$ cat src/rtl/fetch_unit_pkg.sv
// Shared constants and IF/ID payload type for the P7 instruction-fetch stage.
package fetch_unit_pkg;

    localparam logic [31:0] PC_RESET_DEF   = 32'h0000_3000;
    localparam logic [31:0] EXC_VECTOR_DEF = 32'h0000_4180;
    localparam logic [31:0] IM_BASE_DEF    = 32'h0000_3000;
    localparam int unsigned IM_AW_DEF      = 12;

    localparam logic [4:0]  EXC_ADEL = 5'd4;
    localparam logic [31:0] NOP      = 32'h0000_0000;

    typedef struct packed {
        logic [31:0] instr;
        logic [31:0] pc;
        logic        valid;
        logic        bd;
        logic        adel;
    } if_id_t;

endpackage

$ cat src/rtl/fetch_unit_if_id_reg.sv
// IF/ID pipeline register: flush beats stall, stall holds every field.
module fetch_unit_if_id_reg
    import fetch_unit_pkg::*;
(
    input  logic        clk,
    input  logic        rst_n,
    input  logic        i_flush,
    input  logic        i_stall,
    input  logic [31:0] i_flush_pc,
    input  if_id_t      i_d,
    output if_id_t      o_q
);

    always_ff @(posedge clk or negedge rst_n) begin
        if (!rst_n) begin
            o_q <= '0;
        end else if (i_flush) begin
            o_q.instr <= NOP;
            o_q.pc    <= i_flush_pc;
            o_q.valid <= 1'b0;
            o_q.bd    <= 1'b0;
            o_q.adel  <= 1'b0;
        end else if (!i_stall) begin
            o_q <= i_d;
        end
    end

endmodule

$ cat src/rtl/fetch_unit.sv
// Instruction-fetch stage: PC register, next-PC selection, IM addressing and IF/ID.
module fetch_unit
    import fetch_unit_pkg::*;
#(
    parameter logic [31:0] PC_RESET   = PC_RESET_DEF,
    parameter logic [31:0] EXC_VECTOR = EXC_VECTOR_DEF,
    parameter logic [31:0] IM_BASE    = IM_BASE_DEF,
    parameter int unsigned IM_AW      = IM_AW_DEF
) (
    input  logic        clk,
    input  logic        reset,
    input  logic        stall,
    input  logic        redirect_valid,
    input  logic [31:0] redirect_target,
    input  logic        exc_req,
    input  logic        eret_req,
    input  logic [31:0] epc,
    output logic [31:0] im_addr,
    input  logic [31:0] im_instr,
    output logic [31:0] if_pc,
    output logic [31:0] id_instr,
    output logic [31:0] id_pc,
    output logic        id_valid,
    output logic        id_bd,
    output logic        id_adel
);

    logic [31:0] r_pc;
    logic [31:0] w_pc_next;
    logic [31:0] w_offset;
    logic        w_addr_err;
    logic        w_flush;
    if_id_t      w_if_d;
    if_id_t      w_if_q;

    // Misaligned or outside the instruction memory window.
    assign w_offset   = r_pc - IM_BASE;
    assign w_addr_err = (r_pc[1:0] != 2'b00) || (r_pc < IM_BASE) ||
                        ((w_offset >> (IM_AW + 2)) != 32'd0);

    assign im_addr = w_addr_err ? 32'd0 : (w_offset >> 2);
    assign if_pc   = r_pc;

    always_comb begin
        w_pc_next = r_pc + 32'd4;
        if (exc_req) begin
            w_pc_next = EXC_VECTOR;
        end else if (eret_req) begin
            w_pc_next = epc;
        end else if (stall) begin
            w_pc_next = r_pc;
        end else if (redirect_valid) begin
            w_pc_next = redirect_target;
        end
    end

    always_ff @(posedge clk or negedge reset) begin
        if (!reset) begin
            r_pc <= PC_RESET;
        end else begin
            r_pc <= w_pc_next;
        end
    end

    // The instruction fetched alongside an accepted redirect is the delay slot.
    assign w_flush      = exc_req | eret_req;
    assign w_if_d.instr = w_addr_err ? NOP : im_instr;
    assign w_if_d.pc    = r_pc;
    assign w_if_d.valid = 1'b1;
    assign w_if_d.bd    = redirect_valid;
    assign w_if_d.adel  = w_addr_err;

    fetch_unit_if_id_reg u_if_id_reg (
        .clk        (clk),
        .rst_n      (reset),
        .i_flush    (w_flush),
        .i_stall    (stall),
        .i_flush_pc (r_pc),
        .i_d        (w_if_d),
        .o_q        (w_if_q)
    );

    assign id_instr = w_if_q.instr;
    assign id_pc    = w_if_q.pc;
    assign id_valid = w_if_q.valid;
    assign id_bd    = w_if_q.bd;
    assign id_adel  = w_if_q.adel;

endmodule
$ cat config.mk
export PLATFORM = ihp-sg13g2
export DESIGN_NAME = fetch_unit
export DESIGN_NICKNAME = d
export VERILOG_FILES = /design/src/rtl/fetch_unit_pkg.sv /design/src/rtl/fetch_unit_if_id_reg.sv /design/src/rtl/fetch_unit.sv
export SDC_FILE = /design/constraint.sdc
export NUM_CORES = 1
export LEC_CHECK = 0
export BUFFER_PORTS_ARGS = -buffer_cell sg13g2_buf_2
export CAP_MARGIN = 15
export CORE_MARGIN = 20
export CORE_UTILIZATION = 50
export CTS_CLUSTER_DIAMETER = 80
export DETAILED_ROUTE_END_ITERATION = 8
export PLACE_DENSITY = 0.92
export SYNTH_ARGS = -nofsm -noshare
export SYNTH_HDL_FRONTEND = slang
export SYNTH_HIERARCHICAL = 1
export SYNTH_SLANG_ARGS = --single-unit
export TNS_END_PERCENT = 100
$ cat constraint.sdc
create_clock -name clk -period 3.65 [get_ports clk]
set_input_delay 0.73 -clock clk [delete_from_list [all_inputs] [get_ports clk]]
set_output_delay 0.73 -clock clk [all_outputs]
set_load 0.02 [all_outputs]
==> impl_metrics.tcl, run 1 <==
set metrics [dict create \
    status "complete, but fails checks" \
    violations "max-fanout violations" \
    routedWlPerCell_um 30.63 \
    max-slew-margin-rel_pct 76.09 \
    final_cell_mix "buf_2 (212), dfrbpq_1 (99), buf_1 (79)" \
    clock_latency_ps 290 \
    setup_tns_ps 0 \
    netlist_instances 698 \
    p_per_area_nw_per_um2 216.2 \
    gp_congestion 0.6290 \
    power.leakage_uw 0.5648 \
    hold_viol 0 \
    seqPwrFrac_pct 53.9 \
    via_count 5884 \
    taps 0 \
    r2r_cells 11 \
    initial_core_util_pct 51.65 \
    mostFrequentLayoutCell "buf_2" \
    final_nets 1034 \
    coreArea_um2 21170 \
    drive_above_1_share_pct 24.71 \
    wl_um 28890 \
    p_sw_share_pct 19.44 \
    routed_via_density 6.240 \
    regToRegStartpoint "if_pc[22]$_DFFE_PN0P_" \
    hold_slack_ps 299.6 \
    insertedDiodeCount 0 \
    port-buffer-count 212 \
    ant_nets 0 \
    holdPathStages 2 \
    synth_seq_cells 99 \
    worst_slew_pin_slew_ps 599.6 \
    worstSetupEndpointType "output pin" \
    die_h_um 187.9 \
    cts.clk_slew.worst_paths_ps 30 \
    p_comb_share_pct 11.9 \
    critPathLaunchType "flip-flop" \
    clockPowerShare_pct 34.2 \
    power_switching_uw 569.3 \
    pin_count 233 \
    clock_skew_ps 4.138 \
    placed_area_um2 12730 \
    grt_pass1_vias 5916 \
    syn_area_um2 10930 \
    finalInstanceArea_um2 13550 \
    grt_usage_pct 10.70 \
    cts-resized-gates 0 \
    drv_cap 0 \
    place_inst 913 \
    worst-path-max-fanout 8 \
    r2r_setup_slack_ps 1330 \
    rsz0062_at_grt "false" \
    drt_iter0_markers 404 \
    cts_setup_buffers 0 \
    critPathKind "flip-flop to output pin" \
    ir_worst_vdd_mv 5.291 \
    r2r_end "u_if_id_reg/o_q[55]$_DFFE_PN0P_" \
    hp-start "u_if_id_reg/o_q[39]$_DFFE_PN0P_" \
    fmax_mhz 382.5 \
    numCtsBuffers 17 \
    core.rowCount 38 \
    drc 0 \
    period_share_pct 71.63 \
    areaGrowthSynthToFinish_pct 23.92 \
    yosysTopAreaCell "dfrbpq_1" \
    yosysWarnings 4 \
    h-tree-depth 4 \
    cp.arrival_ps 1880 \
    ys_seq_area_share_pct 44.37 \
    numClockSinks 99 \
    fin_crit_ps 2614 \
    grt_max_degree 17 \
    netlist.area_leader.share_pct 44.37 \
    synth_area_leaders "dfrbpq_1 (44%), mux2_1 (12%), buf_1 (4.9%)" \
    metal4_length_um 1466 \
    fin_cells 943 \
    required_ps 2920 \
    dr.pass1.iters 5 \
    dp_hpwl_um 23530 \
    holdPathEnd "u_if_id_reg/o_q[39]$_DFFE_PN0P_" \
    dr_wl_metal3_um 14260 \
    cts_root_buffer "buf_8" \
    synth.distinct_cells 35 \
    setup_violations 0 \
    hold_class "flip-flop to flip-flop" \
    internal_power_uw 2359 \
    die_w_um 187.9 \
    grt_first_pass_wirelength_um 43240 \
    timing.final.max_slew_violations 0 \
    metal2_length_um 13150 \
    overflow 0 \
    ctsHoldBuffers 0 \
    cts_tree "built" \
    antenna_found_initial 0 \
    clockBufferDepth 2 \
    dieArea_um2 35290 \
    drv_fanout 1 \
    syn_area_per_cell_um2 15.66 \
]
==> worst max-delay path: stages, from the launching register on <==
cell,delay (ps)
dfrbpq_1,250
nor4_1,170
nand3_1,110
nor3_1,500
inv_1,330
nor2_1,110
buf_2,120
==> flip-flops by register name, indices dropped and copies added, names as in the netlist <==
name / flops
u_if_id_reg/o_q: 67
if_pc: 32
==> layer usage <==
layer | GRT usage (%) | share of wire [%] | vias up
Metal1 | - | - | 2898
Metal2 | 24.68 | 46 | 2730
Metal3 | 18.56 | 49 | 254
Metal5 | 0 | 0.014 | -
Metal4 | 0.2263 | 5.1 | 2
==> area by class of cell <==
type / count / area [um2]
timing repair buffer: 291 / 2497
inverter: 23 / 125.2
sequential: 99 / 4850
clock buffer: 17 / 749.3
clock inverter: 13 / 70.76
fill: 1075 / 7620
tie: 21 / 152.4
multi-input combinational: 479 / 5102
==> Yosys cell counts (all sizes together) <==
| cell | count |
|---|---|
| tielo | 1 |
| nor2b | 4 |
| and2 | 48 |
| nor4 | 14 |
| a21o | 5 |
| or3 | 1 |
| or2 | 4 |
| mux2 | 71 |
| o21ai | 30 |
| a22oi | 16 |
| or4 | 1 |
| nor3 | 16 |
| dfrbpq | 99 |
| nand3 | 27 |
| xnor2 | 7 |
| a221oi | 7 |
| nand3b | 10 |
| nand4 | 14 |
| and4 | 6 |
| inv | 23 |
| and3 | 1 |
| nand2b | 51 |
| nor2 | 27 |
| a21oi | 59 |
| buf | 95 |
| nand2 | 60 |
| tiehi | 1 |
==> logic make-up after synthesis <==
logic type / share of synthesized area (%)
AO/OA/AOI/OAI: 10.48
XOR/XNOR: 0.9295
buffers and inverters: 8.830
flip-flops: 44.37
multiplexers: 11.80
other: 0.1328
AND/OR/NAND/NOR: 23.45
==> power groups by stage <==
| stage | logic [uW] | registers (uW) | clock network (uW) |
|---|---|---|---|
| finish | 347 | 1580 | 1000 |
| global placement | 337 | 1590 | 0 |
| CTS | 345 | 1580 | 1010 |
| floorplan | 188 | 1600 | 0 |
| detailed placement | 343 | 1590 | 0 |
| global route | 374 | 1580 | 1050 |
==> stage by stage <==
stage	util, %	setup slack [ps]	power [uW]
after detailed placement	60.12	1242	1933
after global routing	64.00	764.6	3004
final	64.00	1036	2929
after CTS	64.00	932.7	2934
after global placement	60.12	1240	1925
after floorplan	-	1904	1792
==> worst max-delay path by stage <==
| stage | startpoint | end | slack (ps) | depth (start not counted) |
|---|---|---|---|---|
| final | if_pc[22]$_DFFE_PN0P_ | im_addr[11] | 1040 | 6 |
| after floorplan | if_pc[19]$_DFFE_PN0P_ | im_addr[11] | 1900 | 6 |
| after detailed placement | if_pc[22]$_DFFE_PN0P_ | im_addr[11] | 1240 | 6 |
| after global placement | if_pc[0]$_DFFE_PN0P_ | im_addr[2] | 1240 | 6 |
| after CTS | if_pc[0]$_DFFE_PN0P_ | im_addr[11] | 930 | 6 |
| after global routing | if_pc[0]$_DFFE_PN0P_ | im_addr[11] | 760 | 6 |
Power figures use the tool's default switching activity.
==> run 2: changes to the inputs <==
- clock period: 3.65 -> 2.55 ns (I/O delays scaled with it)
==> run 2 against run 1 <==
Net effect: the run still ends with max-fanout violations unresolved; final cell count is 0.64% higher; sequential share of layout area shrank 0.12 points; flip-flop and latch count is the same; clock skew fell by 2.1 ps.
==> impl_metrics.tcl, run 2 (synthesis gave the netlist of run 1 again) <==
set metrics [dict create \
    drive_above_1_share_pct 24.76 \
    seqPwrFrac_pct 53.9 \
    ctsHoldBuffers 0 \
    setup_violations 0 \
    cp_slowest_cell "dfrbpq_1" \
    taps 0 \
    timing.final.max_slew_violations 0 \
    overflow 0 \
    p_per_area_nw_per_um2 308.4 \
    cp.arrival_ps 1690 \
    final_nets 1040 \
    routed_via_density 6.250 \
    power_switching_uw 813.8 \
    routedWlPerCell_um 30.94 \
    p_comb_share_pct 11.9 \
    drv_cap 0 \
    clock_latency_ps 290 \
    setup_tns_ps 0 \
    dr.pass1.iters 5 \
    via_count 5931 \
    internal_power_uw 3378 \
    cts-resized-gates 0 \
    hold_slack_ps 299.9 \
    gp_congestion 0.6245 \
    worstSetupEndpointType "output pin" \
    top_register "u_if_id_reg/o_q" \
    fin_crit_ps 2202 \
    hold_viol 0 \
    dp_hpwl_um 23850 \
    critPathBufInv 3 \
    ant_nets 0 \
    coreArea_um2 21170 \
    port-buffer-count 212 \
    mostFrequentLayoutCell "buf_2" \
    final_cell_mix "buf_2 (214), dfrbpq_1 (99), buf_1 (83)" \
    hold_class "flip-flop to flip-flop" \
    worst-path-max-fanout 8 \
    die_h_um 187.9 \
    cts_tree "built" \
    violations "max-fanout violations" \
    pre_cts_ws_ps 641.3 \
    drc 0 \
    critPathLaunchType "flip-flop" \
    core.rowCount 38 \
    worst_slew_pin_slew_ps 479.0 \
    fmax_mhz 454.1 \
    status "complete, but fails checks" \
    grt_pass1_vias 5976 \
    clock_skew_ps 2.044 \
    max-slew-margin-rel_pct 80.90 \
    areaGrowthSynthToFinish_pct 24.35 \
    critPathKind "flip-flop to output pin" \
    max_stage_delay_ps 230 \
    cp_top_family "buffers and inverters" \
    required_ps 2040 \
    rsz0062_at_grt "false" \
    numCtsBuffers 17 \
    cts_setup_buffers 0 \
    drt_iter0_markers 389 \
    drv_fanout 1 \
    cts_root_buffer "buf_8" \
    clockBufferDepth 2 \
    cts.clk_slew.worst_paths_ps 30 \
    insertedDiodeCount 0 \
    fin_ws_ps 347.9 \
    h-tree-depth 4 \
    numClockSinks 99 \
    dieArea_um2 35290 \
    clockPowerShare_pct 34.2 \
    largest_reg_flops 67 \
    grt_max_degree 17 \
    grt_usage_pct 10.93 \
    ir_worst_vdd_mv 8.570 \
    pin_count 233 \
    wl_um 29360 \
    crit_chain "nor2_1 -> xnor2_1 -> nor3_1 -> buf_1 -> inv_1 -> nor2_1 -> buf_2" \
    die_w_um 187.9 \
    p_sw_share_pct 19.41 \
    antenna_found_initial 0 \
    period_share_pct 86.36 \
    power.leakage_uw 0.5680 \
    initial_core_util_pct 51.65 \
    worst_path_most_repeated_cell "nor2_1" \
    grt_first_pass_wirelength_um 43860 \
]
run 2: changes by cell type in the layout (fill, tap and decap cells not counted):
cell / delta
buf_1: +4
buf_2: +2
run 2: layout make-up:
| type | instances | area, um2 |
|---|---|---|
| clock inverters | 13 | 70.76 |
| inverters | 23 | 125.2 |
| clock buffers | 17 | 749.3 |
| repair buffers | 297 | 2544 |
| fillers | 1051 | 7573 |
| tie cells | 21 | 152.4 |
| multi-input cells | 479 | 5102 |
| flip-flops and latches | 99 | 4850 |
run 2: worst register-to-register path, delay by kind of cell (launching register included):
family | cells | stage delay [ps]
AO/OA/AOI/OAI | 1 | 90
buffers and inverters | 4 | 730
AND/OR/NAND/NOR | 4 | 530
XOR/XNOR | 1 | 130
flip-flops | 1 | 230
run 2: stage by stage:
| stage | cell area, um2 | total power [uW] | cells | utilization, % |
|---|---|---|---|---|
| CTS | 13590 | 4207 | 949 | 64.22 |
| floorplan | 11070 | 2565 | 717 | - |
| finish | 13590 | 4193 | 949 | 64.22 |
| global placement | 12770 | 2755 | 919 | 60.35 |
| detailed placement | 12770 | 2771 | 919 | 60.35 |
| global route | 13590 | 4315 | 949 | 64.22 |
run 2: final timing paths:
check | start | end | slack [ps] | cells past startpoint
max | if_pc[12]$_DFFE_PN1P_ | im_addr[11] | 350 | 7
min | u_if_id_reg/o_q[62]$_DFFE_PN0P_ | u_if_id_reg/o_q[62]$_DFFE_PN0P_ | 300 | 2
max reg2reg | if_pc[12]$_DFFE_PN1P_ | u_if_id_reg/o_q[41]$_DFFE_PN0P_ | 720 | 10
min reg2reg | u_if_id_reg/o_q[62]$_DFFE_PN0P_ | u_if_id_reg/o_q[62]$_DFFE_PN0P_ | 300 | 2
max in group asynchronous | reset | u_if_id_reg/o_q[28]$_DFFE_PN0P_ | 1400 | 4
min in group asynchronous | reset | if_pc[5]$_DFFE_PN0P_ | 580 | 2
run 2: power groups by stage:
stage / Sequential, uW / Clock [uW] / Combinational (uW)
2_1_floorplan: 2300 / 0 / 270
3_3_place_gp: 2270 / 0 / 482
6_report: 2260 / 1430 / 501
5_1_grt: 2270 / 1510 / 539
4_1_cts: 2260 / 1450 / 497
3_5_place_dp: 2280 / 0 / 495
run 2: metal layers:
metal	vias up	global-route usage (%)	wire length, um
Metal1	2912	-	-
Metal2	2776	25.72	13720
Metal3	235	18.66	14320
Metal4	8	0.1131	1289
Metal5	-	0	35
==> run 3: changes to the inputs <==
- CELL_PAD_IN_SITES_DETAIL_PLACEMENT: default -> 1
- CELL_PAD_IN_SITES_GLOBAL_PLACEMENT: default -> 1
- CORE_UTILIZATION: 50 -> 40
- PLACE_DENSITY: 0.92 -> 0.95
==> run 3 against run 2 <==
Net effect: non-clock buffer count shrank 1; highest routed layer unchanged; combinational power is 2% higher; the flow still finishes with violations (max-fanout violations); global-route usage is 0.66 points lower; critical path type unchanged.
==> impl_metrics.tcl, run 3 (synthesis gave the netlist of run 1 again) <==
set metrics [dict create \
    insertedDiodeCount 0 \
    cts_root_buffer "buf_8" \
    drive_above_1_share_pct 24.68 \
    required_ps 2040 \
    grt_first_pass_wirelength_um 48300 \
    routed_via_density 6.180 \
    pin_count 233 \
    crit_chain "nor4_1 -> nand3_1 -> nor3_1 -> inv_1 -> nor2_1 -> buf_2" \
    worstSetupEndpointType "output pin" \
    areaGrowthSynthToFinish_pct 24.27 \
    overflow 0 \
    clockBufferDepth 2 \
    h-tree-depth 4 \
    setup_violations 0 \
    dr_wl_metal3_um 15450 \
    coreArea_um2 26840 \
    mostFrequentLayoutCell "buf_2" \
    worst_slew_pin_slew_ps 522.2 \
    die_w_um 205.3 \
    numClockSinks 99 \
    fmax_mhz 435.6 \
    period_share_pct 90.02 \
    dieArea_um2 42150 \
    drv_fanout 1 \
    wl_um 32620 \
    core.rowCount 43 \
    routedWlPerCell_um 34.41 \
    clock_skew_ps 11.20 \
    cts_setup_buffers 0 \
    cts_tree "built" \
    status "complete, but fails checks" \
    setup_tns_ps 0 \
    final_nets 1039 \
    critPathLaunchType "flip-flop" \
    drc 0 \
    die_h_um 205.3 \
    via_count 5859 \
    initial_core_util_pct 40.73 \
    antenna_found_initial 0 \
    largest_reg_flops 67 \
    rsz0062_at_grt "false" \
    dr.pass1.iters 4 \
    drv_cap 0 \
    fin_total_pwr_uw 4212 \
    metal4_length_um 1162 \
    r2r_setup_slack_ps 680 \
    timing.final.max_slew_violations 0 \
    dp_hpwl_um 26670 \
    metal2_length_um 15910 \
    violations "max-fanout violations" \
    worst-path-max-fanout 8 \
    power.leakage_uw 0.8091 \
    cp_top_family "simple AND/OR/NAND/NOR gates" \
    fin_crit_ps 2295 \
    max_stage_delay_ps 360 \
    drt_iter0_markers 295 \
    taps 0 \
    gp_congestion 0.5990 \
    n_fill_cell 1892 \
    cp.arrival_ps 1790 \
    critPathBufInv 2 \
    max-slew-margin-rel_pct 79.17 \
    critPathKind "flip-flop to output pin" \
    cp_slowest_cell "nor3_1" \
    cts-resized-gates 0 \
    grt_max_degree 17 \
    cts.clk_slew.worst_paths_ps 30 \
    top_register "u_if_id_reg/o_q" \
    hold_viol 0 \
    final_cell_mix "buf_2 (213), dfrbpq_1 (99), buf_1 (83)" \
    grt_usage_pct 10.27 \
    port-buffer-count 212 \
    hold_class "flip-flop to flip-flop" \
    p_per_area_nw_per_um2 310.1 \
    ant_nets 0 \
    ir_worst_vdd_mv 46.27 \
    grt_pass1_vias 6214 \
    numCtsBuffers 17 \
    clock_latency_ps 300 \
    ctsHoldBuffers 0 \
]
-- run 3: path summary, 6_finish.rpt --
path	from	end	cells past startpoint
setup / recovery	if_pc[16]$_DFFE_PN0P_	im_addr[1]	6
hold / removal	u_if_id_reg/o_q[55]$_DFFE_PN0P_	u_if_id_reg/o_q[55]$_DFFE_PN0P_	2
setup reg to reg	if_pc[16]$_DFFE_PN0P_	u_if_id_reg/o_q[45]$_DFFE_PN0P_	9
hold reg to reg	u_if_id_reg/o_q[55]$_DFFE_PN0P_	u_if_id_reg/o_q[55]$_DFFE_PN0P_	2
max in group asynchronous	reset	u_if_id_reg/o_q[19]$_DFFE_PN0P_	3
min in group asynchronous	reset	if_pc[10]$_DFFE_PN0P_	1
-- run 3: metrics by stage --
step           hold slack (ps)  setup WS [ps]  instances  utilization [%]  instance area, um2
6_report                 301.1          254.6        948            50.62               13580
5_1_grt                  315.0          127.4        948            50.62               13580
4_1_cts                  302.4          249.4        948            50.62               13580
3_5_place_dp             292.9          575.2        918            47.56               12760
3_3_place_gp             286.7          669.5        918            47.56               12760
2_1_floorplan            312.0           1024        717                -               11070
-- run 3: final cells by class --
type	count	area [um2]	share of cell area [%]
clock inverters	13	70.76	0.5209
multi-input cells	479	5102	37.56
inverters	23	125.2	0.9216
repair buffers	296	2535	18.66
flip-flops and latches	99	4850	35.70
tie cells	21	152.4	1.122
clock buffers	17	749.3	5.516
-- run 3: metal layers --
| layer | vias up | share of wire, % | track usage (%) |
|---|---|---|---|
| Metal5 | - | 0.29 | 0 |
| Metal4 | 2 | 3.6 | 0.3304 |
| Metal3 | 160 | 47 | 17.34 |
| Metal2 | 2784 | 49 | 24.20 |
| Metal1 | 2913 | - | - |
-- run 3: worst reg2reg max path, stage delays in order (launching register included) --
cell      delay, ps
dfrbpq_1        260
nor4_1          180
nand3_1         120
nor3_1          360
buf_1           210
buf_1           160
buf_1           180
and2_1          140
nand2b_1         60
a21oi_1          80
-- run 3: where the power goes --
| part | switching [uW] | internal [uW] |
|---|---|---|
| sequential | 58.2 | 2200 |
| clock | 488 | 955 |
| combinational | 287 | 223 |
